**config.mk**
```make
export PLATFORM = asap7
export DESIGN_NAME = boot_loader_flat
export DESIGN_NICKNAME = d
export VERILOG_FILES = /design/src/rtl/boot_loader_if.sv /design/src/rtl/boot_loader.sv /design/src/flat_wrapper.sv
export SDC_FILE = /design/constraint.sdc
export NUM_CORES = 1
export LEC_CHECK = 0
export BUFFER_PORTS_ARGS = -buffer_cell BUFx2_ASAP7_75t_R
export CAP_MARGIN = 20
export CORE_ASPECT_RATIO = 0.75
export CORE_UTILIZATION = 58
export CORNER = WC
export DETAILED_ROUTE_END_ITERATION = 7
export GPL_TIMING_DRIVEN = 1
export PLACE_DENSITY = 0.92
export SYNTH_ARGS = -nofsm -noshare
export SYNTH_HDL_FRONTEND = slang
export SYNTH_SLANG_ARGS = --single-unit
```
**constraint.sdc**
```tcl
# times in ps, capacitances in fF
create_clock -name clk_sys -period 600 [get_ports clk_sys]
set_input_delay 30 -clock clk_sys [delete_from_list [all_inputs] [get_ports clk_sys]]
set_output_delay 30 -clock clk_sys [all_outputs]
set_load 1 [all_outputs]
```
**src/rtl/boot_loader_if.sv**
```systemverilog
// boot_loader_if: SDRAM write-request bus between the boot loader and the
// SDRAM controller.
//   mem_we   - write request, held until acknowledged
//   mem_addr - SDRAM byte address, ADDR_W bits
//   mem_bank - SDRAM bank select, BANK_W bits
//   mem_din  - write data byte
//   mem_ack  - one-cycle pulse from the controller: current write accepted
// Modports: master (boot loader side), slave (controller side).
interface boot_loader_if #(
    parameter int ADDR_W = 23,
    parameter int BANK_W = 1
);
    logic              mem_we;
    logic [ADDR_W-1:0] mem_addr;
    logic [BANK_W-1:0] mem_bank;
    logic [7:0]        mem_din;
    logic              mem_ack;

    modport master (
        output mem_we,
        output mem_addr,
        output mem_bank,
        output mem_din,
        input  mem_ack
    );

    modport slave (
        input  mem_we,
        input  mem_addr,
        input  mem_bank,
        input  mem_din,
        output mem_ack
    );
endinterface

```
**src/rtl/boot_loader.sv**
```systemverilog
// boot_loader: download-to-SDRAM engine for the ROM boot path.
// Accepts the ioctl byte stream for index 0, maps each 2^SLOT_W byte chunk
// through a runtime slot table to an SDRAM page and bank, buffers the bytes
// in a small FIFO and writes them out over a we/ack handshake.
// Optional macro BOOT_LOADER_FILL_EN: pad the trailing partial slot with 0xFF.
// Ports:
//   clk_sys, reset          - clock, asynchronous active-high reset
//   ioctl_download/index/wr/addr/dout - mist_io download stream
//   slot_page, slot_bank    - packed per-slot page and bank table
//   mem                     - SDRAM write bus (boot_loader_if.master)
//   busy                    - high from download start until done
//   done                    - one-cycle pulse when loading has finished
//   slot_loaded             - bit i set once a byte was written to slot i
//   overflow                - sticky: a byte was dropped on a full FIFO
module boot_loader #(
    parameter int ADDR_W     = 23,
    parameter int SLOT_W     = 14,
    parameter int NUM_SLOTS  = 8,
    parameter int BANK_W     = 1,
    parameter int FIFO_DEPTH = 4
) (
    input  logic                                  clk_sys,
    input  logic                                  reset,
    input  logic                                  ioctl_download,
    input  logic [7:0]                            ioctl_index,
    input  logic                                  ioctl_wr,
    input  logic [24:0]                           ioctl_addr,
    input  logic [7:0]                            ioctl_dout,
    input  logic [NUM_SLOTS*(ADDR_W-SLOT_W)-1:0]  slot_page,
    input  logic [NUM_SLOTS*BANK_W-1:0]           slot_bank,
    boot_loader_if.master                         mem,
    output logic                                  busy,
    output logic                                  done,
    output logic [NUM_SLOTS-1:0]                  slot_loaded,
    output logic                                  overflow
);
    localparam int PAGE_W  = ADDR_W - SLOT_W;
    localparam int SIDX_W  = 25 - SLOT_W;
    localparam int ENTRY_W = ADDR_W + BANK_W + 8;
    localparam int PTR_W   = $clog2(FIFO_DEPTH);

    typedef enum logic [2:0] {
        IDLE,
        LOAD,
        DRAIN,
`ifdef BOOT_LOADER_FILL_EN
        FILL,
`endif
        FIN
    } state_t;

    state_t state;
    logic   dl_prev;

    logic              req_we;
    logic [ADDR_W-1:0] req_addr;
    logic [BANK_W-1:0] req_bank;
    logic [7:0]        req_din;

    assign mem.mem_we   = req_we;
    assign mem.mem_addr = req_addr;
    assign mem.mem_bank = req_bank;
    assign mem.mem_din  = req_din;

    // Slot decode of the incoming byte.
    logic [SIDX_W-1:0]    wr_slot;
    logic [NUM_SLOTS-1:0] wr_hit;
    logic [PAGE_W-1:0]    wr_page;
    logic [BANK_W-1:0]    wr_bank;
    logic                 wr_in_range;

    assign wr_slot = ioctl_addr[24:SLOT_W];

    always_comb begin
        wr_hit  = '0;
        wr_page = '0;
        wr_bank = '0;
        for (int unsigned i = 0; i < NUM_SLOTS; i++) begin
            if (wr_slot == SIDX_W'(i)) begin
                wr_hit[i] = 1'b1;
                wr_page   = slot_page[i*PAGE_W +: PAGE_W];
                wr_bank   = slot_bank[i*BANK_W +: BANK_W];
            end
        end
    end

    assign wr_in_range = |wr_hit;

    // Write buffer. The head entry stays in the FIFO until its write is
    // acknowledged, so the in-flight request counts against capacity.
    logic [ENTRY_W-1:0] fifo_mem [FIFO_DEPTH];
    logic [PTR_W-1:0]   rd_ptr;
    logic [PTR_W-1:0]   wr_ptr;
    logic [PTR_W:0]     fifo_count;
    logic               fifo_empty;
    logic               fifo_full;
    logic               accept_wr;
    logic               push;
    logic               pop;

    assign fifo_empty = (fifo_count == '0);
    assign fifo_full  = (fifo_count == (PTR_W+1)'(FIFO_DEPTH));
    assign accept_wr  = (state == LOAD) && ioctl_wr && wr_in_range;
    assign push       = accept_wr && !fifo_full;
    assign pop        = req_we && mem.mem_ack && !fifo_empty;

    always_ff @(posedge clk_sys) begin
        if (push) begin
            fifo_mem[wr_ptr] <= {wr_page, ioctl_addr[SLOT_W-1:0], wr_bank, ioctl_dout};
        end
    end

`ifdef BOOT_LOADER_FILL_EN
    // End-of-data tracking and slot lookup for the last byte written.
    logic [24:0]          last_a;
    logic [SIDX_W-1:0]    last_slot;
    logic [NUM_SLOTS-1:0] last_hit;
    logic [PAGE_W-1:0]    last_page;
    logic [BANK_W-1:0]    last_bank;
    logic                 fill_start;
    logic [SLOT_W-1:0]    fill_off;
    logic [PAGE_W-1:0]    fill_page;
    logic [BANK_W-1:0]    fill_bank;

    assign last_slot = SIDX_W'((last_a - 25'd1) >> SLOT_W);

    always_comb begin
        last_hit  = '0;
        last_page = '0;
        last_bank = '0;
        for (int unsigned i = 0; i < NUM_SLOTS; i++) begin
            if (last_slot == SIDX_W'(i)) begin
                last_hit[i] = 1'b1;
                last_page   = slot_page[i*PAGE_W +: PAGE_W];
                last_bank   = slot_bank[i*BANK_W +: BANK_W];
            end
        end
    end

    assign fill_start = (last_a[SLOT_W-1:0] != '0) && (|last_hit);
`endif

    always_ff @(posedge clk_sys or posedge reset) begin
        if (reset) begin
            state       <= IDLE;
            dl_prev     <= 1'b0;
            rd_ptr      <= '0;
            wr_ptr      <= '0;
            fifo_count  <= '0;
            req_we      <= 1'b0;
            req_addr    <= '0;
            req_bank    <= '0;
            req_din     <= '0;
            busy        <= 1'b0;
            done        <= 1'b0;
            slot_loaded <= '0;
            overflow    <= 1'b0;
`ifdef BOOT_LOADER_FILL_EN
            last_a      <= '0;
            fill_off    <= '0;
            fill_page   <= '0;
            fill_bank   <= '0;
`endif
        end else begin
            dl_prev <= ioctl_download;
            done    <= 1'b0;

            if (push) begin
                wr_ptr      <= wr_ptr + 1'b1;
                slot_loaded <= slot_loaded | wr_hit;
`ifdef BOOT_LOADER_FILL_EN
                last_a      <= ioctl_addr + 25'd1;
`endif
            end
            if (accept_wr && fifo_full) begin
                overflow <= 1'b1;
            end
            if (pop) begin
                rd_ptr <= rd_ptr + 1'b1;
            end
            case ({push, pop})
                2'b10:   fifo_count <= fifo_count + 1'b1;
                2'b01:   fifo_count <= fifo_count - 1'b1;
                default: ;
            endcase

            // Request stage: a request drops the cycle after its ack; the next
            // one is issued from the FIFO head while no request is outstanding.
            if (req_we) begin
                if (mem.mem_ack) begin
                    req_we <= 1'b0;
                end
            end else if (!fifo_empty) begin
                req_we                        <= 1'b1;
                {req_addr, req_bank, req_din} <= fifo_mem[rd_ptr];
            end

            case (state)
                IDLE: begin
                    if (ioctl_download && !dl_prev && (ioctl_index == 8'd0)) begin
                        state       <= LOAD;
                        slot_loaded <= '0;
                        overflow    <= 1'b0;
                        busy        <= 1'b1;
`ifdef BOOT_LOADER_FILL_EN
                        last_a      <= '0;
`endif
                    end
                end
                LOAD: begin
                    if (!ioctl_download && dl_prev) begin
                        state <= DRAIN;
                    end
                end
                DRAIN: begin
                    if (fifo_empty && !req_we) begin
`ifdef BOOT_LOADER_FILL_EN
                        if (fill_start) begin
                            state     <= FILL;
                            fill_off  <= last_a[SLOT_W-1:0];
                            fill_page <= last_page;
                            fill_bank <= last_bank;
                        end else begin
                            state <= FIN;
                            done  <= 1'b1;
                            busy  <= 1'b0;
                        end
`else
                        state <= FIN;
                        done  <= 1'b1;
                        busy  <= 1'b0;
`endif
                    end
                end
`ifdef BOOT_LOADER_FILL_EN
                FILL: begin
                    // FIFO is empty here, so this overrides nothing from above.
                    if (!req_we) begin
                        req_we   <= 1'b1;
                        req_addr <= {fill_page, fill_off};
                        req_bank <= fill_bank;
                        req_din  <= 8'hFF;
                    end else if (mem.mem_ack) begin
                        if (fill_off == '1) begin
                            state <= FIN;
                            done  <= 1'b1;
                            busy  <= 1'b0;
                        end else begin
                            fill_off <= fill_off + 1'b1;
                        end
                    end
                end
`endif
                FIN: begin
                    state <= IDLE;
                end
                default: begin
                    state <= IDLE;
                end
            endcase
        end
    end
endmodule

```
**src/flat_wrapper.sv**
```systemverilog
// flat-port wrapper written by rule: the top's interface ports become plain ports
module boot_loader_flat 
#(
    parameter int ADDR_W     = 23,
    parameter int SLOT_W     = 14,
    parameter int NUM_SLOTS  = 8,
    parameter int BANK_W     = 1,
    parameter int FIFO_DEPTH = 4
)
  (clk_sys, reset, ioctl_download, ioctl_index, ioctl_wr, ioctl_addr, ioctl_dout, slot_page, slot_bank, busy, done, slot_loaded, overflow, mem_mem_we, mem_mem_addr, mem_mem_bank, mem_mem_din, mem_mem_ack);
  boot_loader_if #(.ADDR_W(ADDR_W), .BANK_W(BANK_W)) mem_i ();
  input  logic clk_sys;
  input  logic reset;
  input  logic ioctl_download;
  input  logic [7:0] ioctl_index;
  input  logic ioctl_wr;
  input  logic [24:0] ioctl_addr;
  input  logic [7:0] ioctl_dout;
  input  logic [NUM_SLOTS*(ADDR_W-SLOT_W)-1:0] slot_page;
  input  logic [NUM_SLOTS*BANK_W-1:0] slot_bank;
  output logic busy;
  output logic done;
  output logic [NUM_SLOTS-1:0] slot_loaded;
  output logic overflow;
  output wire logic [$bits(mem_i.mem_we)-1:0] mem_mem_we;
  output wire logic [$bits(mem_i.mem_addr)-1:0] mem_mem_addr;
  output wire logic [$bits(mem_i.mem_bank)-1:0] mem_mem_bank;
  output wire logic [$bits(mem_i.mem_din)-1:0] mem_mem_din;
  input wire logic [$bits(mem_i.mem_ack)-1:0] mem_mem_ack;
  assign mem_mem_we = mem_i.mem_we;
  assign mem_mem_addr = mem_i.mem_addr;
  assign mem_mem_bank = mem_i.mem_bank;
  assign mem_mem_din = mem_i.mem_din;
  assign mem_i.mem_ack = mem_mem_ack;
  boot_loader #(.ADDR_W(ADDR_W), .SLOT_W(SLOT_W), .NUM_SLOTS(NUM_SLOTS), .BANK_W(BANK_W), .FIFO_DEPTH(FIFO_DEPTH)) u_core (.clk_sys(clk_sys), .reset(reset), .ioctl_download(ioctl_download), .ioctl_index(ioctl_index), .ioctl_wr(ioctl_wr), .ioctl_addr(ioctl_addr), .ioctl_dout(ioctl_dout), .slot_page(slot_page), .slot_bank(slot_bank), .mem(mem_i), .busy(busy), .done(done), .slot_loaded(slot_loaded), .overflow(overflow));
endmodule
```
Word-level counts from Yosys, hierarchy flattened. Memory sizes are Yosys's and may differ from the RTL's. A register that Yosys moved wholly into a read port is not among the register bits. Cells that the tools add are included.

Register bits after elaboration: 23. Bits in writable memories: 128. Input bits: 126. Logic and storage cells: 103. Memories: 1.

Memories: u_core.fifo_mem (depth 4, bits a word 32, read ports 1, clocked after Yosys merged registers in 1, write ports 1, line boot_loader.sv:91) `logic [ENTRY_W-1:0] fifo_mem [FIFO_DEPTH];`.

Add/subtract/negate cells: 4. Equal/unequal tests: 15. Muxes and demuxes: 45. Bitwise gates (word level): 3. Reductions and logical operators: 25.

Operators with widths (number): $mux W9 (8); $eq A11 B3 Y1 const B (4); $mux W1 (28); $mux W8 (3); $eq A11 B2 Y1 const B (2); $eq A11 B1 Y1 const B (1); $logic_not A11 Y1 (1); $logic_and A1 B1 Y1 (10); $mux W3 (3); $pmux W3 S3 (1); $logic_not A8 Y1 (1); $or A8 B8 Y8 (1); $reduce_or A8 Y1 (1); $logic_not A3 Y1 (2); $pmux W3 S2 (1); $reduce_and A3 Y1 (2); $logic_not A1 Y1 (5); $add A2 B1 Y2 const B (2); $ne A2 B1 Y1 const B (2); $reduce_bool A2 Y1 (2); $add A3 B1 Y3 const B (1); $eq A3 B1 Y1 const B (1); $eq A3 B2 Y1 const B (1); $eq A3 B3 Y1 const B (1); 7 further kinds (8).

Depth between registers and ports, before layout. Gate-level depths: netlist of run 1.

Depth in word-level cells: 9. Depth in mapped cells: 8.

Worst setup path before layout of run 1. Ideal clock, no wire load.

Path type: register to register. From: register u_core.fifo_count[0]. To: memory u_core.fifo_mem[2][8] in the netlist's numbering. Setup time: 28.9 ps. Data arrival time: 429.4 ps. Data required time: 571.1 ps. Slack: 141.7 ps. Stages on the path, launching flop included: 8. Path buffers: 3. Path through: DFFASRHQNx1 -> NAND2x1 -> OR2x2 -> BUFx2 -> AND5x2 -> BUFx3 -> BUFx2 -> AO21x1.

Word-level cells in the longest chain between the ends: 5.

Ends and longest elaborated chain: from (decl) (line boot_loader.sv:94) `logic [PTR_W:0] fifo_count;`; from (signal assigned) (line boot_loader.sv:182) `2'b10: fifo_count <= fifo_count + 1'b1;`; from (signal assigned) (line boot_loader.sv:183) `2'b01: fifo_count <= fifo_count - 1'b1;`; $eq A3 B3 Y1 (line boot_loader.sv:102) `assign fifo_full = (fifo_count == (PTR_W+1)'(FIFO_DEPTH));`; $logic_not A1 Y1 (line boot_loader.sv:104) `assign push = accept_wr && !fifo_full;`; $logic_and A1 B1 Y1 (line boot_loader.sv:104); $mux W1 (line boot_loader.sv:108) `if (push) begin`; $mux W1 (implied by the code) (line boot_loader.sv:109) `fifo_mem[wr_ptr] <= {wr_page, ioctl_addr[SLOT_W-1:0], wr_bank, ioctl_dout};`; to (decl) (line boot_loader.sv:91).

Every way passes these cells.

Worst setup path in the final report of run 1.
From: register u_core.state[0]. To: memory u_core.fifo_mem[0][27] in the netlist's numbering.

Word-level cells in the longest chain between the ends: 6.

Ends and longest elaborated chain: from (decl) (line boot_loader.sv:52) `state_t state;`; from (signal assigned) (line boot_loader.sv:145) `state <= IDLE;`; from (signal assigned) (line boot_loader.sv:201) `state <= LOAD;`; from (signal assigned) (line boot_loader.sv:212) `state <= DRAIN;`; $eq A3 B1 Y1 (line boot_loader.sv:103) `assign accept_wr = (state == LOAD) && ioctl_wr && wr_in_range;`; $logic_and A1 B1 Y1 (2 in a row) (line boot_loader.sv:103); $logic_and A1 B1 Y1 (line boot_loader.sv:104); $mux W1 (line boot_loader.sv:108); $mux W1 (implied by the code) (line boot_loader.sv:109).

Every way passes these cells.

==> impl_metrics.py, run 1 <==
metrics = {
    "global_routing": {
        "grt_pass1_wl_um": 4890,
        "grt_pass1_vias": 10200,
        "grt_usage": 0.125,
        "overflow": 0,
        "m4_usage": 0.0501,
        "use_m3": 0.257,
        "use_m2": 0.277,
        "grt_max_degree": 84,
        "busiest_layer": "M2",
    },
    "detailed_routing": {
        "antenna_left": 0,
        "post-route-drc-count": 0,
        "first_iter_violations": 367,
        "dr_total_vias": 10800,
        "wl_m3_um": 1480,
        "wl_per_cell_um": 2.06,
        "viasPerCell": 7.29,
        "wl_um": 3050,
        "dr_wl_m4_um": 457,
        "firstDrtPassIters": 4,
        "wirelength_m2_um": 1040,
    },
    "critical_path": {
        "cp_slowest_stage_delay_ps": 128,
        "r2r_start": "u_core.state[0]$_DFFE_PP0P_",
        "required_ps": 720,
        "startpoint": "u_core.state[0]$_DFFE_PP0P_",
        "critPathLaunchType": "flip-flop",
        "worstPathArrival_ps": 679,
        "path_class": "flip-flop to flip-flop",
        "cp_max_fo": 25,
        "critical_path.slowest_cell": "AND5x2",
        "crit_chain": "INVx1, AND4x1, AND5x2, BUFx6f, AO21x1, OAI21x1, BUFx2",
        "critPathCaptureType": "flip-flop",
    },
    "clock_tree": {
        "postCtsSetupRepairBufs": 0,
        "cts_buffer_depth": 2,
        "cts.sink_count": 182,
        "clk_latency_ps": 127,
        "clk_pin_slew_ps": 28,
        "tritoncts": "done",
        "clockRootBuffer": "BUFx4",
        "cts_max_level": 4,
        "cts_buffers": 17,
    },
    "sta": {
        "setup_viol": 0,
        "layout_min_cycle_time_ps": 560,
        "setup_tns_ps": 0,
        "fmax_mhz": 1790,
        "tightest_slew_ps": 243,
        "finalHoldViolCount": 0,
        "rsz0062_at_grt": "no",
        "whs_ps": 3.39,
        "finalCritPeriodShare": 0.933,
        "finClkSkew_ps": 9.46,
        "slew_headroom": 0.241,
        "slew_violations": 0,
        "setup_slack_ps": 40.2,
    },
    "synth": {
        "syn_inst": 1063,
        "ys_types": 38,
        "synthArstFlopShare": 0.297,
        "avgSynthCellArea_um2": 0.127,
        "yosys_warnings": 1,
        "syn-cell-area_um2": 135,
        "ys_ff_latch": 182,
        "ys_seq_area_frac": 0.427,
        "synthFlopType": "DFFHQNx1",
    },
    "floorplanning": {
        "io-pin-count": 170,
        "fp.dieH_um": 15.2,
        "start_util": 0.593,
        "dieArea_um2": 299,
        "die_w_um": 19.6,
        "rows": 48,
        "core_area_um2": 228,
    },
    "cells_and_area": {
        "num_antenna_cells": 0,
        "final_nets": 1500,
        "seq_area_um2": 57.8,
        "layout-area-overhead-vs-synth_pct": 21.2,
        "fillers": 1026,
        "finalNonFillerCells": 1483,
        "post_route_cells_drive_above_1_share": 0.418,
        "multiInputGateArea_um2": 65.0,
    },
    "min_path": {
        "hp-class": "primary input to flip-flop",
        "hp-start": "slot_page[34]",
    },
    "placement": {
        "dpl_worst_slack_ps": 63.9,
        "post-place-cells": 1326,
        "gp_congestion": 0.573,
        "io_buffer_count": 169,
        "hpwl_um": 2010,
    },
    "flow_run": {
        "drv_cap": 0,
    },
    "power": {
        "cellPowerDensity_nw_per_um2": 5760,
        "ir_drop_mv": 3.03,
        "p_leak_uw": 2.01,
    },
    "status": {
        "status": "complete, no violations",
    },
}
==> area by class of cell <==
class                           instances  area share
Tap cell                               96      0.0171
Inverter                              150      0.0402
Sequential cell                       182       0.352
Clock inverter                          5     0.00284
Timing Repair Buffer                  313       0.141
Tie cell                               54      0.0144
Multi-Input combinational cell        656       0.396
Clock buffer                           27      0.0361
==> through the flow <==
stage | utilization | area (µm²) | total power [µW]
6_report | 0.720 | 164 | 945
5_1_grt | 0.720 | 164 | 971
4_1_cts | 0.719 | 164 | 941
3_5_place_dp | 0.652 | 149 | 668
3_3_place_gp | 0.652 | 149 | 665
2_1_floorplan | - | 138 | 607
==> what timing repair did <==
| action | in CTS | in global routing |
|---|---|---|
| endpoints found under the hold margin | 169 | 4 |
| gates resized for setup | 0 | 0 |
| hold buffers | 122 | 3 |
==> synthesized netlist by cell type, types with 13 or more instances <==
cell type,n,area share
OA21x2,44,0.033
AND2x2,83,0.054
OA211x2,70,0.060
OR3x1,43,0.028
OAI21x1,19,0.016
AOI21x1,13,0.011
DFFHQNx1,128,0.28
DFFASRHQNx1,54,0.15
AO21x1,128,0.083
BUFx3,19,0.012
NAND2x1,83,0.054
BUFx2,49,0.026
INVx1,150,0.048
NOR2x1,74,0.048
==> power breakdown <==
| group | leakage, µW | internal, µW | total (µW) | switching, µW |
|---|---|---|---|---|
| sequential | 0.517 | 328 | 343 | 15.0 |
| clock | 0.132 | 167 | 273 | 106 |
| combinational | 1.37 | 170 | 329 | 158 |
| total | 2.01 | 664 | 945 | 279 |
==> final timing paths <==
kind / to / slack (ps) / depth (start not counted)
max in group asynchronous: u_core.slot_loaded[1]$_DFF_PP0_ / 431 / 6
max: u_core.fifo_mem[0][27]$_DFFE_PP_ / 40 / 7
min: u_core.fifo_mem[2][30]$_DFFE_PP_ / 3 / 5
min in group asynchronous: u_core.mem.mem_addr[7]$_DFFE_PP0P_ / 14 / 5
min reg2reg: u_core.busy$_DFFE_PP0P_ / 84 / 1
max reg2reg: u_core.fifo_mem[0][27]$_DFFE_PP_ / 40 / 7
==> cells in the final DEF, fill, tap and decap left out, drive strengths merged, types with 13 or more instances in the layout <==
master and count:
AO21 135, OAI21 19, OA211 70, DFFASRHQN 54, TIEHI 54, NOR2 75
DFFHQN 128, NAND2 83, INV 155, AND2 83, OA21 44, AOI21 13
BUF 340, OR3 43
==> metal layers <==
layer | part of all wire | vias up
M1 | - | 4125
M2 | 0.34 | 5691
M3 | 0.49 | 907
M4 | 0.15 | 92
M5 | 0.023 | 0
M6 | 0 | 0
M7 | 0 | -
==> worst max-delay path: cells and delay by family (launching register included) <==
kind            cells  cell delay (ps)
flops               1              107
buf+inv             3              145
simple gates        2              226
compound gates      2               62
==> registers in the layout, summed over array words and instances (netlist names) <==
signal               cells
u_core.busy              1
u_core.dl_prev           1
u_core.done              1
u_core.fifo_count        3
u_core.fifo_mem        128
u_core.mem.mem_addr     23
u_core.mem.mem_bank      1
u_core.mem.mem_din       8
u_core.mem.mem_we        1
u_core.overflow          1
u_core.rd_ptr            2
u_core.slot_loaded       8
u_core.state             2
u_core.wr_ptr            2
==> cell families (layout without fill, tap and decap cells) <==
kind of cell / count (synthesis) / in the layout / synth area share
other: 1 / 54 / 0.000323
AO/OA/AOI/OAI: 314 / 314 / 0.247
XOR/XNOR: 6 / 6 / 0.00711
AND/OR/NAND/NOR: 336 / 336 / 0.226
flip-flops: 182 / 182 / 0.427
buffers and inverters: 224 / 495 / 0.0927
Power figures use the tool's default switching activity.
==> run 2, diff against run 1 <==
--- a/config.mk
+++ b/config.mk
@@ -5,14 +5,18 @@
 export SDC_FILE = /design/constraint.sdc
 export NUM_CORES = 1
 export LEC_CHECK = 0
+export ABC_AREA = 1
+export ABC_CLOCK_PERIOD_IN_PS = 600
 export BUFFER_PORTS_ARGS = -buffer_cell BUFx2_ASAP7_75t_R
 export CAP_MARGIN = 20
+export CELL_PAD_IN_SITES_DETAIL_PLACEMENT = 0
+export CELL_PAD_IN_SITES_GLOBAL_PLACEMENT = 1
 export CORE_ASPECT_RATIO = 0.75
-export CORE_UTILIZATION = 58
+export CORE_UTILIZATION = 45
 export CORNER = WC
 export DETAILED_ROUTE_END_ITERATION = 7
 export GPL_TIMING_DRIVEN = 1
-export PLACE_DENSITY = 0.92
+export PLACE_DENSITY = 0.91
 export SYNTH_ARGS = -nofsm -noshare
 export SYNTH_HDL_FRONTEND = slang
 export SYNTH_SLANG_ARGS = --single-unit
==> run 2 against run 1 <==
- critical endpoint is now u_core.fifo_mem[2][27]$_DFFE_PP_
- global-route usage decreased by 3.2 points
- via count decreased by 4.9%
- largest power group unchanged
- hold slack improved by 2.7 ps
- count of clock-buffer cells in the layout increased by 1
- worst setup slack better by 42 ps
- sequential cell count did not move
- area after synthesis grew 3.3%
- final area about the same
==> impl_metrics.py, run 2 <==
metrics = {
    "power": {
        "pwr-share-clk": 0.285,
        "switchingPower_uw": 275,
        "p_leak_uw": 2.01,
        "pwr-share-seq": 0.373,
        "power_frac_comb": 0.342,
        "switching_share": 0.322,
        "ir_drop_mv": 3.36,
        "p_int_uw": 576,
        "cellPowerDensity_nw_per_um2": 5200,
    },
    "cells_and_area": {
        "layout-area-overhead-vs-synth_pct": 17.3,
        "largest-register": "u_core.fifo_mem",
        "post_route_cells_drive_above_1_share": 0.236,
        "final_nets": 1530,
        "largest_reg_flops": 128,
        "layout_common_cells": "264 x AO21x1, 240 x BUFx2, 224 x INVx1",
        "final_common_cell": "AO21x1",
        "num_antenna_cells": 0,
    },
    "critical_path": {
        "critPathLaunchType": "flip-flop",
        "crit_chain": "INVx1, NOR2x1, AND3x1, NAND2x1, INVx2, NAND2x2, INVx2, AND3x1, NOR2x1, AOI21x1",
        "cp_max_fo": 10,
        "critPathCapture": "u_core.fifo_mem[2][27]$_DFFE_PP_",
        "cp_slowest_stage_delay_ps": 113,
        "rr_worst_depth": 10,
        "worstPathArrival_ps": 616,
        "required_ps": 698,
        "r2r_start": "u_core.state[1]$_DFFE_PP0P_",
        "critPathCaptureType": "flip-flop",
        "path_class": "flip-flop to flip-flop",
        "startpoint": "u_core.state[1]$_DFFE_PP0P_",
        "rrSetupSlack_ps": 82,
        "critical_path.slowest_cell": "AND3x1",
        "r2r_end": "u_core.fifo_mem[2][27]$_DFFE_PP_",
    },
    "placement": {
        "hpwl_um": 2080,
        "gp_congestion": 0.565,
        "io_buffer_count": 169,
    },
    "sta": {
        "tightest_slew_ps": 261,
        "finalCritPeriodShare": 0.863,
        "layout_min_cycle_time_ps": 518,
        "whs_ps": 6.13,
        "slew_headroom": 0.184,
        "setup_viol": 0,
        "rsz0062_at_grt": "no",
        "setup_tns_ps": 0,
        "fmax_mhz": 1930,
        "finClkSkew_ps": 8.03,
        "finalHoldViolCount": 0,
        "slew_violations": 0,
    },
    "detailed_routing": {
        "antenna_left": 0,
        "post-route-drc-count": 0,
        "wl_per_cell_um": 1.93,
        "first_iter_violations": 208,
        "wl_um": 2950,
        "dr_total_vias": 10300,
        "firstDrtPassIters": 3,
        "viasPerCell": 6.73,
    },
    "clock_tree": {
        "cts_buffer_depth": 2,
        "tritoncts": "done",
        "clk_pin_slew_ps": 24,
        "cts_max_level": 4,
        "cts.sink_count": 182,
        "clk_latency_ps": 126,
        "clockRootBuffer": "BUFx4",
        "cts_buffers": 17,
    },
    "synth": {
        "syn_inst": 1149,
        "synth_top_area_frac": 0.267,
        "ys_ff_latch": 182,
        "ys_seq_area_frac": 0.413,
        "ys_top_cells_by_count": "264 x AO21x1, 228 x INVx1, 128 x DFFHQNx1, 125 x NOR2x1, 68 x OAI21x1",
        "syn-cell-area_um2": 140,
        "synth.most_common_cell": "AO21x1",
        "synth_top_area_cell": "DFFHQNx1",
        "synthArstFlopShare": 0.297,
        "ys_types": 29,
        "avgSynthCellArea_um2": 0.122,
        "yosys_warnings": 1,
        "synth_area_leaders": "DFFHQNx1 27%, AO21x1 17%, DFFASRHQNx1 15%",
        "synthFlopType": "DFFHQNx1",
    },
    "min_path": {
        "hp-class": "primary input to flip-flop",
    },
    "global_routing": {
        "grt_pass1_vias": 9701,
        "overflow": 0,
        "grt_usage": 0.0931,
        "grt_pass1_wl_um": 4690,
        "grt_max_degree": 65,
    },
    "floorplanning": {
        "fp.dieH_um": 17.3,
        "rows": 56,
        "dieArea_um2": 386,
        "start_util": 0.456,
        "core_area_um2": 307,
        "io-pin-count": 170,
        "die_w_um": 22.4,
    },
    "flow_run": {
        "drv_cap": 0,
    },
    "status": {
        "status": "complete, no violations",
    },
}
## run 2: how the worst min path moves through the flow
stage / startpoint / to / slack [ps] / cells after the start
after global placement: ioctl_download / u_core.dl_prev$_DFF_PP0_ / 45 / 1
final: slot_bank[6] / u_core.fifo_mem[2][8]$_DFFE_PP_ / 6 / 6
after detailed placement: ioctl_download / u_core.dl_prev$_DFF_PP0_ / 45 / 1
after CTS: ioctl_index[6] / u_core.busy$_DFFE_PP0P_ / 1 / 4
after global routing: slot_bank[6] / u_core.fifo_mem[0][8]$_DFFE_PP_ / 1 / 6
after floorplan: ioctl_download / u_core.dl_prev$_DFF_PP0_ / 11 / 0
## run 2: power groups by stage
stage	clock network, µW	logic (µW)	registers, µW
2_1_floorplan	0	230	325
5_1_grt	254	309	320
3_3_place_gp	0	286	327
4_1_cts	246	294	318
3_5_place_dp	0	289	327
6_report	243	292	318
## run 2: what timing repair did
action | in CTS | in global routing
setup buffers | 0 | 0
resized for setup | 0 | 0
hold buffers | 58 | 1
endpoints found under the hold margin | 166 | 1
## run 2: area by class of cell
type	count	area (µm²)
clock inverter	4	0.365
clock buffer	28	5.23
inverter	232	10.3
tap	112	3.27
tie	54	2.36
fill	1648	143
timing repair buffer	243	18.1
multi-input combinational	674	66.6
sequential	182	57.8
## run 2: metrics by stage
step	worst slack, ps	area, µm²	utilization	total power (µW)	instances
after floorplan	170	142	-	555	1202
after global placement	99.9	154	0.502	613	1438
after detailed placement	91.4	154	0.502	615	1438
after CTS	83.8	164	0.534	858	1528
after global routing	58.4	164	0.534	883	1529
final	82.3	164	0.534	853	1529
## run 2: critical path, delay by kind of cell (launching register included)
family	cells	cell delay (ps)
AOI/OAI and AO/OA	1	25
buffers and inverters	3	83
DFF	1	92
and+or+nand+nor	6	285
## run 2: per-layer routing
metal	vias up	wire (µm)	global-route usage
M1	4112	-	-
M2	5434	1220	0.229
M3	563	1320	0.175
M4	170	272	0.0237
M5	4	136	0.0296
M6	0	0	0
M7	-	0	0
## run 2: cell families (layout without fill, tap and decap cells)
family,count (synthesis),count (layout),share of synthesized area
other,1,54,0.000313
and+or+nand+nor,257,257,0.179
buffers and inverters,292,507,0.110
DFF,182,182,0.413
xor gates and xnor gates,4,4,0.00459
AOI/OAI and AO/OA,413,413,0.293
